$ cat src/rtl/user_io_pkg.sv
// Shared constants, FSM state type and response packing for the user IO responder.
// Lane layout: uout {VALID, WRITE, payload}, uin {ACK, ERR, data}.
package user_io_pkg;

  localparam int VALID_BIT = 15;
  localparam int WRITE_BIT = 14;
  localparam int ACK_BIT   = 15;
  localparam int ERR_BIT   = 14;
  localparam int DATA_W    = 14;
  localparam int ADDR_W    = 4;
  localparam logic [ADDR_W-1:0] ID_ADDR = 4'd15;

  typedef enum logic [2:0] {
    IDLE,
    RD_ACK,
    WR_HACK,
    WR_DATA,
    WR_DACK
  } state_t;

  function automatic logic [15:0] ack_word(
    input logic              err,
    input logic [DATA_W-1:0] data
  );
    logic [15:0] w;
    w          = '0;
    w[ACK_BIT] = 1'b1;
    w[ERR_BIT] = err;
    w[DATA_W-1:0] = data;
    return w;
  endfunction

endpackage

$ cat src/rtl/user_io_regfile.sv
// NUM_REGS x 14-bit register file: one write port, combinational read mux,
// flattened contents on q.
module user_io_regfile
  import user_io_pkg::*;
#(
  parameter int NUM_REGS = 8
) (
  input  logic                       clk,
  input  logic                       rst,
  input  logic                       we,
  input  logic [ADDR_W-1:0]          waddr,
  input  logic [DATA_W-1:0]          wdata,
  input  logic [ADDR_W-1:0]          raddr,
  output logic [DATA_W-1:0]          rdata,
  output logic [NUM_REGS*DATA_W-1:0] q
);

  logic [DATA_W-1:0] regs [NUM_REGS];

  always_ff @(posedge clk) begin
    if (rst) begin
      for (int i = 0; i < NUM_REGS; i++)
        regs[i] <= '0;
    end else if (we) begin
      for (int i = 0; i < NUM_REGS; i++)
        if (waddr == ADDR_W'(i))
          regs[i] <= wdata;
    end
  end

  // Out-of-range addresses read as zero.
  always_comb begin
    rdata = '0;
    for (int i = 0; i < NUM_REGS; i++)
      if (raddr == ADDR_W'(i))
        rdata = regs[i];
  end

  for (genvar g = 0; g < NUM_REGS; g++) begin : g_q
    assign q[g*DATA_W +: DATA_W] = regs[g];
  end

endmodule

$ cat src/rtl/user_io_responder.sv
// 4-phase register-access responder on the 16-lane user/fabric IO tile.
// USER_IO_RESPONDER_SYNC_EN adds a 2-flop input stage on uout (ACK latency 3).
module user_io_responder
  import user_io_pkg::*;
#(
  parameter int                NUM_REGS = 8,
  parameter logic [DATA_W-1:0] ID_VALUE = 14'h2A5
) (
  input  logic                       UserCLK,
  input  logic                       rst,
  input  logic [15:0]                uout,
  output logic [15:0]                uin,
  output logic [NUM_REGS*DATA_W-1:0] reg_q,
  output logic                       wr_stb,
  output logic [ADDR_W-1:0]          wr_addr
);

  logic [15:0] u;

`ifdef USER_IO_RESPONDER_SYNC_EN
  logic [15:0] s1_q;
  logic [15:0] s2_q;

  always_ff @(posedge UserCLK) begin
    if (rst) begin
      s1_q <= '0;
      s2_q <= '0;
    end else begin
      s1_q <= uout;
      s2_q <= s1_q;
    end
  end

  assign u = s2_q;
`else
  assign u = uout;
`endif

  state_t              state_q, state_d;
  logic [15:0]         uin_q, uin_d;
  logic [ADDR_W-1:0]   addr_q, addr_d;
  logic                err_q, err_d;
  logic                stb_q;
  logic [ADDR_W-1:0]   waddr_q;

  logic                vld;
  logic                hw;
  logic [ADDR_W-1:0]   ha;
  logic                ok;
  logic                we;
  logic [DATA_W-1:0]   rdata;
  logic [DATA_W-1:0]   rd_val;

  assign vld = u[VALID_BIT];
  assign hw  = u[WRITE_BIT];
  assign ha  = u[ADDR_W-1:0];
  assign ok  = (ha < ADDR_W'(NUM_REGS)) ||
               (ha == ID_ADDR && !hw);

  assign rd_val = !ok             ? '0 :
                  (ha == ID_ADDR) ? ID_VALUE :
                                    rdata;

  user_io_regfile #(
    .NUM_REGS (NUM_REGS)
  ) u_rf (
    .clk   (UserCLK),
    .rst   (rst),
    .we    (we),
    .waddr (addr_q),
    .wdata (u[DATA_W-1:0]),
    .raddr (ha),
    .rdata (rdata),
    .q     (reg_q)
  );

  always_ff @(posedge UserCLK) begin
    if (rst) begin
      state_q <= IDLE;
      uin_q   <= '0;
      addr_q  <= '0;
      err_q   <= 1'b0;
      stb_q   <= 1'b0;
      waddr_q <= '0;
    end else begin
      state_q <= state_d;
      uin_q   <= uin_d;
      addr_q  <= addr_d;
      err_q   <= err_d;
      stb_q   <= we;
      if (we)
        waddr_q <= addr_q;
    end
  end

  always_comb begin
    state_d = state_q;
    uin_d   = uin_q;
    addr_d  = addr_q;
    err_d   = err_q;
    we      = 1'b0;
    unique case (state_q)
      IDLE: begin
        if (vld) begin
          addr_d = ha;
          err_d  = !ok;
          if (hw) begin
            uin_d   = ack_word(!ok, '0);
            state_d = WR_HACK;
          end else begin
            uin_d   = ack_word(!ok, rd_val);
            state_d = RD_ACK;
          end
        end
      end
      RD_ACK: begin
        if (!vld) begin
          uin_d   = '0;
          state_d = IDLE;
        end
      end
      WR_HACK: begin
        if (!vld) begin
          uin_d   = '0;
          state_d = WR_DATA;
        end
      end
      WR_DATA: begin
        // Errored writes still consume the data word.
        if (vld) begin
          we      = !err_q;
          uin_d   = ack_word(err_q, '0);
          state_d = WR_DACK;
        end
      end
      WR_DACK: begin
        if (!vld) begin
          uin_d   = '0;
          state_d = IDLE;
        end
      end
      default: begin
        uin_d   = '0;
        state_d = IDLE;
      end
    endcase
  end

  assign uin     = uin_q;
  assign wr_stb  = stb_q;
  assign wr_addr = waddr_q;

endmodule

$ cat config.mk
export PLATFORM = asap7
export DESIGN_NAME = user_io_responder
export DESIGN_NICKNAME = d
export VERILOG_FILES = /design/src/rtl/user_io_pkg.sv /design/src/rtl/user_io_regfile.sv /design/src/rtl/user_io_responder.sv
export SDC_FILE = /design/constraint.sdc
export NUM_CORES = 1
export LEC_CHECK = 0
export BUFFER_PORTS_ARGS = -buffer_cell BUFx2_ASAP7_75t_R
export CAP_MARGIN = 20
export CORE_AREA = 1 1 17.7 17.9
export CORNER = TC
export CTS_BUF_LIST = BUFx16f_ASAP7_75t_R
export CTS_CLUSTER_DIAMETER = 8
export DETAILED_ROUTE_END_ITERATION = 6
export DIE_AREA = 0 0 18.7 18.9
export HOLD_SLACK_MARGIN = 10.0
export PLACE_DENSITY_LB_ADDON = 0.05
export SYNTH_ARGS = -nofsm -noshare
export SYNTH_HDL_FRONTEND = slang
export SYNTH_SLANG_ARGS = --single-unit
$ cat constraint.sdc
# times in ps, capacitances in fF
create_clock -name UserCLK -period 307 [get_ports UserCLK]
set_clock_uncertainty 10 [all_clocks]
set_input_delay 46.05 -clock UserCLK [delete_from_list [all_inputs] [get_ports UserCLK]]
set_output_delay 46.05 -clock UserCLK [all_outputs]
set_load 0.5 [all_outputs]
==> impl_metrics.py, run 1 <==
metrics = {
    "clock_network": {
        "clkTransAtPathRegs_ps": 14,
        "htree_levels": 4,
        "cts_root_buffer": "BUFx16f",
        "cts_sinks": 141,
        "cts_buffers": 17,
        "clock_latency_ps": 62,
        "clk_path_buf_depth": 2,
        "cts_tree": "done",
    },
    "route": {
        "drc": 0,
        "wl_m2_um": 1380,
        "drt_iter0_drc": 166,
        "m3_wirelength_um": 1320,
        "drt_pass1_iterations": 4,
        "m4WireLength_um": 207,
        "antenna_left": 0,
        "viasPerCell": 7.21,
        "routedWlPerCell_um": 2.60,
        "vias": 8246,
        "wirelength_um": 2970,
    },
    "grt": {
        "grt_pass1_vias": 7426,
        "track_usage_pct": 10.1,
        "grt_overflow": 0,
        "grt_max_degree": 74,
        "grt_pass1_wl_um": 4390,
    },
    "timing": {
        "hold_viol_final": 0,
        "fin_setup_tns_ps": 0,
        "setup_viol_count_final": 0,
        "max_freq_ghz": 3.32,
        "drv_slew": 0,
        "slew_headroom_pct": 1.61,
        "rsz0062_at_grt": "no",
        "worst_slack_ps": 5.54,
        "tightest_slew_ps": 315,
        "fin_crit_sh_pct": 98.2,
        "fin_crit_ps": 301,
    },
    "layout": {
        "multiInputGateArea_um2": 53.8,
        "regArea_um2": 41.1,
        "fillers": 1516,
        "antenna_cells_inserted": 0,
        "nNetsFinal": 1024,
        "drive_above_1_share_pct": 38.8,
        "syn_to_final_growth_pct": 18.8,
    },
    "logic_synthesis": {
        "syn_avg_cell_area_um2": 0.129,
        "ys_ff_latch": 141,
        "synth_comb_area_leader": "compound AO/OA/AOI/OAI gates",
        "synth.distinct_cells": 40,
        "synth_compound_area_share_pct": 25.7,
        "yosys.area_share.adder_pct": 0.120,
        "synth-simple-area-share_pct": 23.2,
        "synth_area_um2": 109,
        "ys_warn_count": 1,
        "synth-xor-area-share_pct": 0.321,
        "syn_inst": 847,
        "ys_seq_area_share_pct": 37.7,
        "synth.net_count": 865,
    },
    "power_and_ir_drop": {
        "p_total_w": 0.00139,
        "p_leak_nw": 133,
        "power_density_mw_per_mm2": 10700,
        "vdd_drop_max_v": 0.00580,
    },
    "hold_path": {
        "hold_path_class": "input port to flip-flop",
    },
    "placement": {
        "gp_congestion": 0.573,
        "dp_hpwl_um": 2290,
        "io_buffer_count": 150,
        "pre_cts_ws_ps": 7.30,
    },
    "job": {
        "drv_cap": 0,
    },
    "critical_path": {
        "worst-setup-path-type": "flip-flop to flip-flop",
        "cp_slowest_stage_delay_ps": 77,
        "critical_path_required_ps": 349,
        "cp_num_buf_inv": 2,
        "critPathArrivalTime_ps": 344,
        "crit_slowest_cell": "DFFHQNx2",
        "cp_cell_sequence": "INVx5, AND5x2, AND4x2, BUFx10, NOR3x1, AO21x2",
        "startpoint_type": "flip-flop",
        "crit_path_end_kind": "flip-flop",
        "critPathMaxFanout": 22,
        "crit_family": "simple AND/OR/NAND/NOR gates",
    },
    "floorplanning": {
        "ioPinCount": 151,
        "initial_utilization_pct": 39.2,
        "dieWidth_um": 18.7,
        "rows": 62,
        "fp.dieH_um": 18.9,
        "die_area_um2": 353,
        "coreArea_um2": 278,
    },
    "run_status": {
        "outcome": "completed",
    },
}
stage by stage:
step           util [%]  hold slack, ps  instance area (um^2)  std cells
2_1_floorplan         -            40.6                   109        847
4_1_cts            46.5            11.1                   129       1141
6_report           46.6            11.8                   130       1143
3_3_place_gp       43.7            44.6                   122       1108
5_1_grt            46.6            10.1                   130       1143
3_5_place_dp       43.7            43.4                   122       1108
metal layers:
| metal | vias up | GRT usage, % | part of all wire (%) |
|---|---|---|---|
| M1 | 3162 | - | - |
| M2 | 4553 | 26.8 | 46 |
| M3 | 433 | 18.2 | 44 |
| M4 | 98 | 2.64 | 7.0 |
| M5 | 0 | 2.31 | 2.3 |
| M6 | 0 | 0 | 0 |
| M7 | - | 0 | 0 |
report_power, final:
part	switching, W	internal (W)	leakage, nW
logic	0.0000744	0.0000448	91.7
clock network	0.000285	0.000426	10.8
registers	0.00000502	0.000555	30.9
repair_timing:
item                       CTS  global route
setup buffers                0             1
setup endpoints to repair    0            22
hold endpoints to repair     2             1
hold buffers                 1             1
gates resized for setup      0             2
layout by cell type, fill, tap and decap left out, drive strengths merged:
cell and n:
AO21 108, INV 159, NAND2 32, OR3 22, AND5 1, AO32 12
AND3 16, OA33 3, CKINVDC 3, MAJ 1, NOR2 47, OA21 50
OR5 4, BUF 223, XNOR2 2, AND2 15, AO31 3, OA22 1
OR4 12, OA211 23, DFFHQN 141, AO22 1, AO221 7, NAND3 2
AOI21 4, OR2 13, AOI211 2, AND4 12, NOR3 56, AO211 1
OAI22 11, OAI21 32
synthesized netlist by cell type:
library cell	n	area, um^2
AND2x2	15	1.31
AND3x1	16	1.40
AND4x1	6	0.612
AND4x2	6	0.700
AND5x2	1	0.292
AO211x2	1	0.233
AO21x1	71	6.21
AO21x2	37	3.78
AO221x1	7	1.02
AO22x1	1	0.131
AO31x2	3	0.700
AO32x1	12	1.40
AOI211x1	2	0.350
AOI21x1	4	0.467
BUFx12f	10	2.62
BUFx2	31	2.26
BUFx3	10	0.875
BUFx4f	2	0.233
BUFx5	5	0.583
BUFx6f	7	1.02
DFFHQNx1	141	41.1
INVx1	146	6.39
INVx5	2	0.204
MAJx2	1	0.131
NAND2x1	32	2.80
NAND3x1	2	0.321
NOR2x1	46	4.02
NOR2x2	1	0.146
NOR3x1	56	8.98
OA211x2	23	2.68
OA21x2	50	5.10
OA22x2	1	0.146
OA33x2	3	0.437
OAI21x1	32	3.73
OAI22x1	11	1.60
OR2x2	13	1.14
OR3x1	22	1.92
OR4x1	12	1.22
OR5x1	4	0.467
XNOR2x1	2	0.350
logic make-up (layout without fill, tap and decap cells):
logic type	count (synthesis)	after routing
AO/OA/AOI/OAI	258	258
AND/OR/NAND/NOR	232	232
buffers and inverters	213	385
flip-flops	141	141
XOR/XNOR	2	2
adder cells (fa/ha/maj)	1	1
layout make-up:
cell class	instances	area share, %
inverter	148	5.09
tap	124	2.79
clock inverter	14	1.52
multi-input combinational	493	41.5
timing repair buffer	205	12.9
sequential	141	31.7
clock buffer	18	4.45
path summary, 6_finish.rpt:
| check | slack [ps] | from | depth (start not counted) | end |
|---|---|---|---|---|
| hold / removal | 12 | uout[12] | 2 | u_rf.regs[1][54] |
| hold reg to reg | 44 | uin[2] | 1 | uin[2] |
| setup / recovery | 6 | state_q[0] | 6 | u_rf.regs[0][8] |
| setup reg to reg | 6 | state_q[0] | 6 | u_rf.regs[0][8] |
registers in the layout, indices dropped and copies added (netlist names):
| signal | flops |
|---|---|
| u_rf.regs | 112 |
| wr_addr | 4 |
| addr_q | 4 |
| uin | 16 |
| state_q | 3 |
| err_q | 1 |
| wr_stb | 1 |
worst register-to-register path, stage delays in order, from the launching register on:
cell and delay, ps:
DFFHQNx2 77, INVx5 16, AND5x2 47, AND4x2 44
BUFx10 28, NOR3x1 39, AO21x2 34
Note: power is estimated with default switching activity, not from simulation.
==> inputs of run 2 (changes only) <==
--- a/config.mk
+++ b/config.mk
@@ -15,6 +15,7 @@
 export DIE_AREA = 0 0 18.7 18.9
 export HOLD_SLACK_MARGIN = 10.0
 export PLACE_DENSITY_LB_ADDON = 0.05
+export RECOVER_POWER = 50
 export SYNTH_ARGS = -nofsm -noshare
 export SYNTH_HDL_FRONTEND = slang
 export SYNTH_SLANG_ARGS = --single-unit
==> run 2 against run 1 <==
Against the previous run:
- global-route usage is the same
- combinational power is essentially flat
- power is essentially flat
- final area is essentially flat
- critical path depth is the same
- core utilization is essentially flat
- final cell count is the same
- die area is the same
- sequential power is essentially flat
- sequential cell count is the same
- largest cell class unchanged
- highest routed layer unchanged
==> impl_metrics.py, run 2 (same netlist as run 1, synthesis figures left out) <==
metrics = {
    "layout": {
        "drive_above_1_share_pct": 38.8,
        "top_register": "u_rf.regs",
        "post-route-util_pct": 46.5,
        "regArea_um2": 41.1,
        "multiInputGateArea_um2": 53.8,
        "antenna_cells_inserted": 0,
        "most-common-layout-cells": "154 x BUFx2, 146 x INVx1, 140 x DFFHQNx1",
        "syn_to_final_growth_pct": 18.8,
        "largest_reg_flops": 112,
        "layout_commonest_cell": "BUFx2",
        "fillers": 1516,
        "nNetsFinal": 1024,
    },
    "critical_path": {
        "critPathArrivalTime_ps": 342,
        "cp_cell_sequence": "INVx5, AND5x2, AND4x2, BUFx10, NOR3x1, AO21x2",
        "startpoint_type": "flip-flop",
        "crit_slowest_cell": "DFFHQNx2",
        "crit_path_end_kind": "flip-flop",
        "critPathMaxFanout": 22,
        "worst-setup-path-type": "flip-flop to flip-flop",
        "r2r-start": "state_q[0]",
        "rr_endpoint": "u_rf.regs[0][12]",
        "r2r_slack_ps": 7,
        "critical_path_required_ps": 350,
        "cp_slowest_stage_delay_ps": 77,
        "rr_worst_depth": 6,
    },
    "hold_path": {
        "hold_path_class": "input port to flip-flop",
        "hp-start": "uout[12]",
        "hold_path_end": "u_rf.regs[1][54]",
        "hold_depth": 2,
    },
    "floorplanning": {
        "coreArea_um2": 278,
        "fp.dieH_um": 18.9,
        "initial_utilization_pct": 39.2,
        "ioPinCount": 151,
        "die_area_um2": 353,
        "dieWidth_um": 18.7,
        "rows": 62,
    },
    "timing": {
        "drv_slew": 0,
        "setup_viol_count_final": 0,
        "slew_headroom_pct": 4.04,
        "max_freq_ghz": 3.34,
        "holdWs_ps": 9.81,
        "rsz0062_at_grt": "no",
        "fin_crit_ps": 300,
        "worst_slack_ps": 7.48,
        "fin_crit_sh_pct": 97.6,
        "hold_viol_final": 0,
        "fin_setup_tns_ps": 0,
        "tightest_slew_ps": 307,
    },
    "run_status": {
        "outcome": "completed",
    },
    "clock_network": {
        "clock_latency_ps": 62,
        "cts_buffers": 17,
        "cts_sinks": 141,
        "cts_tree": "done",
        "htree_levels": 4,
        "cts_root_buffer": "BUFx16f",
        "clk_path_buf_depth": 2,
        "clkTransAtPathRegs_ps": 15,
    },
    "placement": {
        "gp_congestion": 0.573,
        "dp_hpwl_um": 2290,
        "io_buffer_count": 150,
        "pre_cts_ws_ps": 7.30,
    },
    "route": {
        "drt_pass1_iterations": 3,
        "wirelength_um": 2970,
        "vias": 8247,
        "drt_iter0_drc": 174,
        "routedWlPerCell_um": 2.60,
        "antenna_left": 0,
        "wl_m2_um": 1390,
        "m4WireLength_um": 206,
        "m3_wirelength_um": 1310,
        "viasPerCell": 7.22,
        "drc": 0,
    },
    "grt": {
        "grt_overflow": 0,
        "grt_pass1_vias": 7426,
        "track_usage_pct": 10.1,
        "grt_max_degree": 74,
        "grt_pass1_wl_um": 4390,
    },
    "power_and_ir_drop": {
        "vdd_drop_max_v": 0.00580,
        "p_leak_nw": 133,
        "p_total_w": 0.00139,
        "power_density_mw_per_mm2": 10700,
    },
    "job": {
        "drv_cap": 0,
    },
}
[run 2: cell count changes in the layout (fill, tap and decap cells not counted)]
cell | before | now
BUFx2 | 151 | 154
BUFx3 | 37 | 34
[run 2: how the worst max path moves through the flow]
| stage | from | endpoint | cells after the start | slack [ps] |
|---|---|---|---|---|
| after detailed placement | state_q[0] | uin[10] | 5 | 7 |
| after global routing | state_q[0] | u_rf.regs[0][12] | 6 | 4 |
| after CTS | state_q[1] | u_rf.regs[1][6] | 6 | 4 |
| after floorplan | state_q[1] | uin[6] | 6 | 24 |
| after global placement | state_q[1] | u_rf.regs[1][5] | 6 | 10 |
| final | state_q[0] | u_rf.regs[0][12] | 6 | 7 |
[run 2: layout make-up]
type                    instances  area share [%]
clock buffers                  18            4.45
clock inverters                14            1.52
inverters                     148            5.10
multi-input cells             493            41.5
flip-flops and latches        141            31.7
well taps                     124            2.79
repair buffers                205            12.9
[run 2: per-layer routing]
metal	vias up	GRT usage, %	share of wire, %
M3	433	18.2	44
M4	97	2.64	6.9
M7	-	0	0
M5	0	2.31	2.3
M1	3162	-	-
M2	4555	26.8	47
M6	0	0	0
[run 2: where the power goes]
part / internal (W) / switching [W]
combinational: 0.0000446 / 0.0000743
clock: 0.000426 / 0.000285
sequential: 0.000555 / 0.00000497
total: 0.00103 / 0.000365
[run 2: through the flow]
| step | instances | instance area, um^2 |
|---|---|---|
| 5_1_grt | 1143 | 130 |
| 3_3_place_gp | 1108 | 122 |
| 2_1_floorplan | 847 | 109 |
| 6_report | 1143 | 130 |
| 3_5_place_dp | 1108 | 122 |
| 4_1_cts | 1141 | 129 |
[run 2: worst max-delay path: cells and delay by family, from the launching register on]
kind | cells | cell delay, ps
buf+inv | 2 | 44
simple gates | 3 | 113
compound gates | 1 | 34
flops | 1 | 77
[run 2: repair_timing]
action | 4_1_cts | 5_1_grt
setup buffers | 0 | 1
setup endpoints to repair | 0 | 22
resized for setup | 0 | 2
hold buffers | 1 | 1
endpoints found under the hold margin | 2 | 1
==> inputs of run 3 (changes only) <==
--- a/config.mk
+++ b/config.mk
@@ -7,13 +7,14 @@
 export LEC_CHECK = 0
 export BUFFER_PORTS_ARGS = -buffer_cell BUFx2_ASAP7_75t_R
 export CAP_MARGIN = 20
-export CORE_AREA = 1 1 17.7 17.9
+export CORE_AREA = 1 1 19.6 16.1
 export CORNER = TC
 export CTS_BUF_LIST = BUFx16f_ASAP7_75t_R
 export CTS_CLUSTER_DIAMETER = 8
 export DETAILED_ROUTE_END_ITERATION = 6
-export DIE_AREA = 0 0 18.7 18.9
+export DIE_AREA = 0 0 20.6 17.1
 export HOLD_SLACK_MARGIN = 10.0
+export MAX_ROUTING_LAYER = M5
 export PLACE_DENSITY_LB_ADDON = 0.05
 export RECOVER_POWER = 50
 export SYNTH_ARGS = -nofsm -noshare
==> run 3 against run 2 <==
Against the previous run:
- critical path depth rose by 1
- die area fell by 0.33%
- sequential share of layout area rose by 0.12 points
- fmax rose by 0.26%
- sequential power barely moved
- power rose by 3.1%
- setup slack improved by 0.77 ps
- global-route usage rose by 3.1 points
- critical path type unchanged
- largest power group unchanged
==> impl_metrics.py, run 3 (same netlist as run 1, synthesis figures left out) <==
metrics = {
    "route": {
        "drt_pass1_iterations": 4,
        "antenna_left": 0,
        "drc": 0,
        "routedWlPerCell_um": 2.64,
        "drt_iter0_drc": 219,
        "viasPerCell": 7.21,
        "wirelength_um": 2990,
        "vias": 8152,
    },
    "timing": {
        "setup_viol_count_final": 0,
        "rsz0062_at_grt": "no",
        "tightest_slew_ps": 223,
        "drv_slew": 0,
        "fin_crit_ps": 299,
        "hold_viol_final": 0,
        "fin_setup_tns_ps": 0,
        "max_freq_ghz": 3.35,
        "slew_headroom_pct": 30.2,
        "fin_crit_sh_pct": 97.3,
    },
    "floorplanning": {
        "coreArea_um2": 275,
        "initial_utilization_pct": 39.7,
        "fp.dieH_um": 17.1,
        "die_area_um2": 352,
        "rows": 55,
        "ioPinCount": 151,
        "dieWidth_um": 20.6,
    },
    "placement": {
        "dp.cells": 1095,
        "dp_hpwl_um": 2290,
        "gp_congestion": 0.637,
        "placed_cell_area_um2": 121,
        "io_buffer_count": 150,
    },
    "clock_network": {
        "cts_sinks": 141,
        "cts_buffers": 17,
        "cts-hold-fix-buffers": 3,
        "clock_latency_ps": 61,
        "cts_setup_buffers": 0,
        "clkTransAtPathRegs_ps": 13,
        "cts_resized": 0,
        "cts_root_buffer": "BUFx16f",
        "htree_levels": 4,
        "cts_tree": "done",
        "clk_path_buf_depth": 2,
    },
    "critical_path": {
        "rr_endpoint": "u_rf.regs[0][40]",
        "r2r_slack_ps": 8,
        "critPathMaxFanout": 12,
        "critical_path_required_ps": 349,
        "startpoint_type": "flip-flop",
        "critPathArrivalTime_ps": 341,
        "r2r-start": "state_q[0]",
        "crit_path_end_kind": "flip-flop",
        "rr_worst_depth": 7,
        "worst-setup-path-type": "flip-flop to flip-flop",
    },
    "layout": {
        "largest_reg_flops": 112,
        "most-common-layout-cells": "155 x BUFx2, 148 x INVx1, 141 x DFFHQNx1",
        "layout_commonest_cell": "BUFx2",
        "drive_above_1_share_pct": 38.5,
        "design_area_um2": 129,
        "nNetsFinal": 1025,
        "fillers": 1498,
        "top_register": "u_rf.regs",
        "antenna_cells_inserted": 0,
        "syn_to_final_growth_pct": 18.3,
        "fin_cells": 1130,
    },
    "run_status": {
        "outcome": "completed",
    },
    "power_and_ir_drop": {
        "vdd_drop_max_v": 0.00632,
        "p_leak_nw": 134,
        "power_density_mw_per_mm2": 11100,
        "p_total_w": 0.00143,
    },
    "grt": {
        "grt_pass1_wl_um": 4380,
        "grt_overflow": 0,
        "grt_max_degree": 64,
        "grt_pass1_vias": 7141,
        "track_usage_pct": 13.2,
    },
    "hold_path": {
        "hold_path_class": "input port to flip-flop",
        "hold_path_end": "u_rf.regs[1][51]",
        "hp-start": "uout[9]",
        "hold_depth": 2,
    },
    "job": {
        "drv_cap": 0,
    },
}
-- run 3: cell types whose count changed in the layout (fill, tap and decap cells not counted), sizes merged --
| cell | delta |
|---|---|
| BUF | +5 |
| INV | -1 |
| CKINVDC | -3 |
-- run 3: worst max-delay path, cell delays in order, from the launching register on --
cell	delay [ps]
DFFHQNx1	51
BUFx6f	26
INVx5	11
AND5x2	46
AND4x2	45
BUFx3	35
NOR3x1	25
AO21x2	33
-- run 3: power by group --
part / internal, W / leakage, nW / switching (W)
clock network: 0.000496 / 11.8 / 0.000258
registers: 0.000556 / 30.9 / 0.00000405
logic: 0.0000439 / 91.7 / 0.0000751
-- run 3: metal layers --
| layer | routed length [um] | share of wire, % | vias to the layer above | GRT usage [%] |
|---|---|---|---|---|
| M1 | - | - | 3162 | - |
| M2 | 1510 | 51 | 4492 | 28.7 |
| M3 | 1210 | 41 | 412 | 16.5 |
| M4 | 195 | 6.5 | 86 | 2.56 |
| M5 | 69 | 2.3 | 0 | 2.33 |
| M6 | 0 | 0 | 0 | - |
| M7 | 0 | 0 | - | - |
-- run 3: layout make-up --
cell class                 count  area (um^2)  share of cell area (%)
multi-input combinational    493         53.8                    41.7
sequential                   141         41.1                    31.9
timing repair buffer         206         16.7                    12.9
clock buffer                  22         7.06                    5.47
inverter                     148         6.59                    5.11
tap                          110         3.21                    2.49
clock inverter                10        0.598                   0.463
-- run 3: worst max path at each step --
stage                from  slack (ps)          endpoint  cells past startpoint
2_1_floorplan  state_q[1]          24            uin[6]                      6
6_report       state_q[0]           8  u_rf.regs[0][40]                      7
3_3_place_gp      uout[0]          12            uin[6]                      7
5_1_grt        state_q[0]           3  u_rf.regs[0][40]                      7
4_1_cts        state_q[0]          14  u_rf.regs[0][40]                      7
3_5_place_dp      uout[1]          15            uin[9]                      7
-- run 3: stage by stage --
step	hold slack [ps]	util [%]	setup WS [ps]
after floorplan	40.6	-	23.7
after global placement	44.1	44.1	12.5
after detailed placement	43.6	44.1	14.6
after CTS	10.5	46.9	14.0
after global routing	14.0	46.9	3.37
final	16.0	46.9	8.25
